===== config.mk =====
export PLATFORM = ihp-sg13g2
export DESIGN_NAME = cpu_trace_buffer
export DESIGN_NICKNAME = d
export VERILOG_FILES = /design/src/rtl/trace_pkg.sv /design/src/rtl/trace_ring_mem.sv /design/src/rtl/cpu_trace_buffer.sv
export SDC_FILE = /design/constraint.sdc
export NUM_CORES = 2
export LEC_CHECK = 0
export BUFFER_PORTS_ARGS = -buffer_cell sg13g2_buf_2
export CAP_MARGIN = 10
export CORE_ASPECT_RATIO = 1.75
export CORE_MARGIN = 17
export CORE_UTILIZATION = 52
export CTS_CLUSTER_DIAMETER = 60
export CTS_CLUSTER_SIZE = 4
export DETAILED_ROUTE_END_ITERATION = 12
export PLACE_DENSITY_LB_ADDON = 0.25
export SYNTH_ARGS = -nofsm -noshare
export SYNTH_HDL_FRONTEND = slang
export SYNTH_HIERARCHICAL = 1
export SYNTH_SLANG_ARGS = --single-unit

===== constraint.sdc =====
create_clock -name clock -period 2.22 [get_ports clock]
set_clock_uncertainty 0.1 [all_clocks]
set_input_delay 0.111 -clock clock [delete_from_list [all_inputs] [get_ports clock]]
set_output_delay 0.111 -clock clock [all_outputs]
set_load 0.05 [all_outputs]

===== src/rtl/trace_pkg.sv =====
// Shared types for the CPU trace buffer.
//   trace_state_e : capture/readout state, visible on the top-level state output
//   trace_mode_e  : capture mode, sampled when arm is pulsed
//   trace_entry_t : layout of one packed CPU snapshot (246 bits)
package trace_pkg;

  typedef enum logic [1:0] {
    IDLE  = 2'd0,
    ARMED = 2'd1,
    POST  = 2'd2,
    DONE  = 2'd3
  } trace_state_e;

  typedef enum logic {
    MODE_FILL = 1'b0,
    MODE_TRIG = 1'b1
  } trace_mode_e;

  typedef struct packed {
    logic [37:0]      ctrl;       // relay control lines
    logic [2:0]       alu_code;
    logic [4:0]       fsm_state;
    logic [7:0]       inst;
    logic [7:0]       data_bus;
    logic [15:0]      addr_bus;
    logic [15:0]      pc;
    logic [15:0]      inc;        // address incrementer latch
    logic [16:0][7:0] regs;       // 8-bit register file snapshot
  } trace_entry_t;

  localparam int TRACE_ENTRY_W = $bits(trace_entry_t);

endpackage


===== src/rtl/trace_ring_mem.sv =====
// Ring storage for the trace buffer: DEPTH x ENTRY_W flop array.
//   clock : write clock
//   we    : write enable
//   waddr : write address
//   wdata : write data
//   raddr : read address
//   rdata : asynchronous read data, mem[raddr]
// No reset: contents are only meaningful where the buffer's count says so.
module trace_ring_mem #(
  parameter int ENTRY_W = 246,
  parameter int DEPTH   = 16,
  localparam int AW     = $clog2(DEPTH)
) (
  input  logic               clock,
  input  logic               we,
  input  logic [AW-1:0]      waddr,
  input  logic [ENTRY_W-1:0] wdata,
  input  logic [AW-1:0]      raddr,
  output logic [ENTRY_W-1:0] rdata
);

  logic [ENTRY_W-1:0] mem [DEPTH];

  always_ff @(posedge clock) begin
    if (we) mem[waddr] <= wdata;
  end

  assign rdata = mem[raddr];

endmodule


===== src/rtl/cpu_trace_buffer.sv =====
// Capture buffer for relay-computer debug snapshots.
// Records one entry per cap_valid cycle into a DEPTH-deep ring, then replays
// oldest-first over a valid/ready port. Never back-pressures the core.
//   clock, reset              : system clock, async active-high reset
//   arm, mode, post_count     : start a capture (mode/post_count sampled on arm)
//   trig_pc_en, trig_pc       : optional PC-match trigger
//   stop                      : force end of capture
//   cap_valid/entry/pc/halt   : snapshot input
//   rd_valid/ready/entry/last : replay port
//   state, count, triggered   : status
//
// state | meaning
// IDLE  | nothing captured, waiting for arm
// ARMED | capturing; FILL stops when full, TRIG waits for trigger
// POST  | trigger seen, capturing the remaining post-trigger entries
// DONE  | capture finished, replaying entries oldest-first
module cpu_trace_buffer
  import trace_pkg::*;
#(
  parameter int ENTRY_W = 246,
  parameter int DEPTH   = 16,
  parameter int ADDR_W  = 16,
  localparam int CNT_W  = $clog2(DEPTH) + 1
) (
  input  logic               clock,
  input  logic               reset,
  input  logic               arm,
  input  logic               mode,
  input  logic [CNT_W-1:0]   post_count,
  input  logic               trig_pc_en,
  input  logic [ADDR_W-1:0]  trig_pc,
  input  logic               stop,
  input  logic               cap_valid,
  input  logic [ENTRY_W-1:0] cap_entry,
  input  logic [ADDR_W-1:0]  cap_pc,
  input  logic               cap_halt,
  output logic               rd_valid,
  input  logic               rd_ready,
  output logic [ENTRY_W-1:0] rd_entry,
  output logic               rd_last,
  output logic [1:0]         state,
  output logic [CNT_W-1:0]   count,
  output logic               triggered
);

  localparam int AW = $clog2(DEPTH);
  localparam logic [CNT_W-1:0] FULL     = CNT_W'(DEPTH);
  localparam logic [CNT_W-1:0] FULL_M1  = CNT_W'(DEPTH - 1);
  localparam logic [CNT_W-1:0] CNT_ONE  = CNT_W'(1);
  localparam logic [AW-1:0]    PTR_ONE  = AW'(1);

  trace_state_e     state_q, state_n;
  trace_mode_e      mode_q, mode_n;
  logic [AW-1:0]    wptr_q, wptr_n, rptr_q, rptr_n;
  logic [CNT_W-1:0] count_q, count_n, remain_q, remain_n, post_q, post_n;
  logic             trig_q, trig_n, rd_valid_q, rd_valid_n;
  logic             we, hit;

  assign hit = cap_valid & (cap_halt | (trig_pc_en & (cap_pc == trig_pc)));

  always_ff @(posedge clock or posedge reset) begin
    if (reset) begin
      state_q    <= IDLE;
      mode_q     <= MODE_FILL;
      wptr_q     <= '0;
      rptr_q     <= '0;
      count_q    <= '0;
      remain_q   <= '0;
      post_q     <= '0;
      trig_q     <= 1'b0;
      rd_valid_q <= 1'b0;
    end else begin
      state_q    <= state_n;
      mode_q     <= mode_n;
      wptr_q     <= wptr_n;
      rptr_q     <= rptr_n;
      count_q    <= count_n;
      remain_q   <= remain_n;
      post_q     <= post_n;
      trig_q     <= trig_n;
      rd_valid_q <= rd_valid_n;
    end
  end

  always_comb begin
    state_n    = state_q;
    mode_n     = mode_q;
    wptr_n     = wptr_q;
    rptr_n     = rptr_q;
    count_n    = count_q;
    remain_n   = remain_q;
    post_n     = post_q;
    trig_n     = trig_q;
    rd_valid_n = rd_valid_q;
    we         = 1'b0;

    if (arm) begin
      state_n    = ARMED;
      mode_n     = trace_mode_e'(mode);
      post_n     = (post_count > FULL_M1) ? FULL_M1 : post_count;
      wptr_n     = '0;
      rptr_n     = '0;
      count_n    = '0;
      remain_n   = '0;
      trig_n     = 1'b0;
      rd_valid_n = 1'b0;
    end else begin
      unique case (state_q)
        IDLE: ;
        ARMED, POST: begin
          if (cap_valid) begin
            we      = 1'b1;
            wptr_n  = wptr_q + PTR_ONE;
            count_n = (count_q == FULL) ? FULL : count_q + CNT_ONE;
            if (state_q == ARMED) begin
              if (mode_q == MODE_FILL) begin
                if (count_q == FULL_M1) state_n = DONE;
              end else if (hit) begin
                trig_n   = 1'b1;
                remain_n = post_q;
                state_n  = (post_q == '0) ? DONE : POST;
              end
            end else begin
              remain_n = remain_q - CNT_ONE;
              if (remain_q == CNT_ONE) state_n = DONE;
            end
          end
          if (stop) state_n = DONE;
        end
        DONE: begin
          // First DONE cycle positions rptr at the oldest entry; a full
          // ring has wrapped, so the oldest sits at the write pointer.
          if (!rd_valid_q) begin
            if (count_q == '0) begin
              state_n = IDLE;
            end else begin
              rd_valid_n = 1'b1;
              rptr_n     = (count_q == FULL) ? wptr_q : '0;
            end
          end else if (rd_ready) begin
            rptr_n  = rptr_q + PTR_ONE;
            count_n = count_q - CNT_ONE;
            if (count_q == CNT_ONE) begin
              rd_valid_n = 1'b0;
              state_n    = IDLE;
            end
          end
        end
        default: state_n = IDLE;
      endcase
    end
  end

  trace_ring_mem #(
    .ENTRY_W (ENTRY_W),
    .DEPTH   (DEPTH)
  ) u_mem (
    .clock (clock),
    .we    (we),
    .waddr (wptr_q),
    .wdata (cap_entry),
    .raddr (rptr_q),
    .rdata (rd_entry)
  );

  assign rd_valid  = rd_valid_q;
  assign rd_last   = rd_valid_q & (count_q == CNT_ONE);
  assign state     = state_q;
  assign count     = count_q;
  assign triggered = trig_q;

endmodule


==> flow_metrics.env <==
export IMPL_area_growth_pct=36.43
export IMPL_stdcell_count=18727
export IMPL_cts_tree="built"
export IMPL_dp_hpwl_um=506200
export IMPL_cts_buffers=1388
export IMPL_p_leak_uw=16.75
export IMPL_fillers=23922
export IMPL_cpPeakStageDelay_ps=430
export IMPL_grt_max_degree=17
export IMPL_drv_cap=0
export IMPL_worstPathCellList="dlygate4sd3_1, buf_2, xnor2_1, dlygate4sd3_1, nand3_1, dlygate4sd3_1, nor4_2, dlygate4sd3_1, a21oi_2, nand3_1, nand3_1, dlygate4sd3_1"
export IMPL_layout_drive_gt1_share_pct=18.06
export IMPL_place_inst=16468
export IMPL_slowest_stage="dlygate4sd3_1"
export IMPL_final_period_utilization_pct=108.6
export IMPL_chipHeight_um=1102
export IMPL_gp_congestion=0.5064
export IMPL_htreeDepth=8
export IMPL_whs_ps=211.3
export IMPL_first_global_vias=121404
export IMPL_whs_path_depth=1
export IMPL_setup_viol=152
export IMPL_fmax_ghz=0.4148
export IMPL_die_x_um=644.3
export IMPL_seq_area_frac_synth_pct=57.28
export IMPL_start_util_pct=52.16
export IMPL_clockBufferDepth=5
export IMPL_r2r_start="state[0]$_DFFE_PP0P_"
export IMPL_critPathBufInv=6
export IMPL_startpoint_type="primary input"
export IMPL_ir_worst_vdd_mv=20.91
export IMPL_grt_antenna_before_repair=21
export IMPL_synthCells=11279
export IMPL_path_class="primary input to flip-flop"
export IMPL_vias=111250
export IMPL_relSlewSlack_pct=81.01
export IMPL_hold_violations=0
export IMPL_status="finished with violations"
export IMPL_r2r_cells=9
export IMPL_syn_cell_area_um2=338900
export IMPL_drv_fanout=8
export IMPL_path_max_fanout=7
export IMPL_cp_required_ps=2580
export IMPL_metal2Wirelength_um=402500
export IMPL_final_util_pct=71.17
export IMPL_min_from="u_mem/mem[12][231]$_DFFE_PP_"
export IMPL_setup_slack_ps=-191.1
export IMPL_root_buffer="buf_16"
export IMPL_synth_distinct_cells=40
export IMPL_initialDrtViolationCount=5182
export IMPL_cpMostUsedCell="dlygate4sd3_1"
export IMPL_power_density_nw_per_um2=572.2
export IMPL_yosysTopAreaCell="dfrbpq_1"
export IMPL_cts_sinks=3963
export IMPL_final_cell_area_um2=462400
export IMPL_tap_cells=0
export IMPL_hold_class="flip-flop to flip-flop"
export IMPL_core_area_um2=649800
export IMPL_setup_tns_ps=-6569
export IMPL_cp_depth=12
export IMPL_path_clk_slew_ps=20
export IMPL_rsz0062_at_grt="true"
export IMPL_violations="max-fanout violations, negative setup slack"
export IMPL_grt_first_pass_wirelength_um=1021000
export IMPL_end_kind="flip-flop"
export IMPL_crit_family="buffers and inverters"
export IMPL_overflow=0
export IMPL_vias_per_cell=5.941
export IMPL_startpoint="trig_pc[15]"
export IMPL_io_pins=548
export IMPL_drt_pass1_iterations=5
export IMPL_grtUsageTotal_pct=12.51
export IMPL_placement_cell_area_um2=372100
export IMPL_num_rows=282
export IMPL_worst_pin_slew_ps=476.2
export IMPL_wl_per_cell_um=38.14
export IMPL_ant_nets=0
export IMPL_routed_wl_metal3_um=299600
export IMPL_clock_latency_ps=580
export IMPL_metal4_length_um=11760
export IMPL_drc_errors=0
export IMPL_die_area_um2=710000
export IMPL_avgSynthCellArea_um2=30.05
export IMPL_drt_wl_total_um=714200
export IMPL_yosys_register_bits=3963
export IMPL_yosys_area_top_type_share_pct=57.28
export IMPL_arrival_ps=2770
export IMPL_synth_area_leaders="dfrbpq_1, mux2_1, mux4_1, buf_8, buf_16"
export IMPL_drv_slew=0
export IMPL_yosysWarnings=4
export IMPL_nets=18978
export IMPL_min_period_ps=2411
export IMPL_portBuffers=547
export IMPL_synth_flop_cell="dfrbpq_1"
-- cell families (layout without fill, tap and decap cells) --
group           Yosys count  in the layout  share of synthesized area [%]
buf+inv                1332           4844                          6.667
simple gates            454            454                          1.171
compound gates          404            404                          1.174
mux                    5100           5100                          33.60
flops                  3963           3963                          57.28
xor+xnor                 25             25                         0.1071
other cells               1           3937                       0.002141
-- flip-flops by register name, summed over array words and instances, names as in the netlist --
| name | cells |
|---|---|
| remain_q | 5 |
| rd_valid | 1 |
| wptr_q | 4 |
| post_q | 4 |
| u_mem/mem | 3936 |
| triggered | 1 |
| rptr_q | 4 |
| count | 5 |
| mode_q | 1 |
| state | 2 |
-- area by class of cell --
type	instances	area (um2)	area share, %
antenna	1	5.443	0.001177
sequential	3963	194200	41.98
tie	3936	28570	6.177
multi-input combinational	5983	122900	26.58
inverter	19	108.9	0.02354
clock inverter	13	78.02	0.01687
timing repair buffer	3395	52330	11.32
clock buffer	1417	64280	13.90
-- cell usage after synthesis, types with 52 or more instances --
cell type / instances
mux2_1: 4030
dfrbpq_1: 3963
mux4_1: 1070
buf_1: 519
buf_8: 442
o21ai_1: 217
buf_4: 184
nand2b_1: 173
buf_16: 113
a21oi_1: 111
nor2_1: 104
buf_2: 55
nand2_1: 52
-- worst paths after layout --
| path | slack [ps] | to |
|---|---|---|
| worst min-delay path | 210 | u_mem/mem[12][231]$_DFFE_PP_ |
| worst min register to register | 210 | u_mem/mem[12][231]$_DFFE_PP_ |
| max in group asynchronous | 880 | wptr_q[0]$_DFFE_PP0P_ |
| worst max register to register | 80 | u_mem/mem[2][112]$_DFFE_PP_ |
| min in group asynchronous | 580 | triggered$_DFFE_PP0P_ |
| worst max-delay path | -190 | remain_q[0]$_DFFE_PP0P_ |
-- stage by stage --
stage / total power [uW] / setup WS [ps]
2_1_floorplan: 127800 / 234.8
3_3_place_gp: 135000 / -203.9
3_5_place_dp: 135300 / -203.5
4_1_cts: 262500 / -526.0
5_1_grt: 270600 / -674.2
6_report: 264600 / -191.1
-- routing by layer --
| layer | track usage (%) | up-vias | share of wire, % |
|---|---|---|---|
| Metal2 | 31.33 | 52405 | 56 |
| Metal3 | 19.57 | 1412 | 42 |
| Metal5 | 0 | - | 0.044 |
| Metal4 | 0.1610 | 36 | 1.6 |
| Metal1 | - | 57397 | - |
-- power breakdown --
part	switching, uW	internal [uW]
Combinational	14200	16300
Clock	31900	92500
Sequential	2720	107000
-- cell usage in the layout, fill, tap and decap left out, types with 25 or more instances in the layout --
cell              n
a221oi_1         46
mux4_1         1070
a21oi_1          26
nand3_1          40
nor2_1           62
inv_1            27
nand2b_1        173
mux2_1         4022
o21ai_1         217
a22oi_1          25
buf_8           555
a21oi_2          86
nand2_1          38
dlygate4sd3_1   572
nor2_2           48
buf_4           248
dfrbpq_1       3959
buf_2           703
buf_16         1689
tiehi          3936
buf_1          1045
-- what timing repair did --
item,CTS,global route
hold buffers,547,25
setup buffers,89,188
pin swaps,57,103
endpoints found under the hold margin,3978,76
gates resized for setup,950,738
gates cloned,0,0
setup endpoints to repair,246,674
No activity file was read; power rests on OpenSTA's default activity.
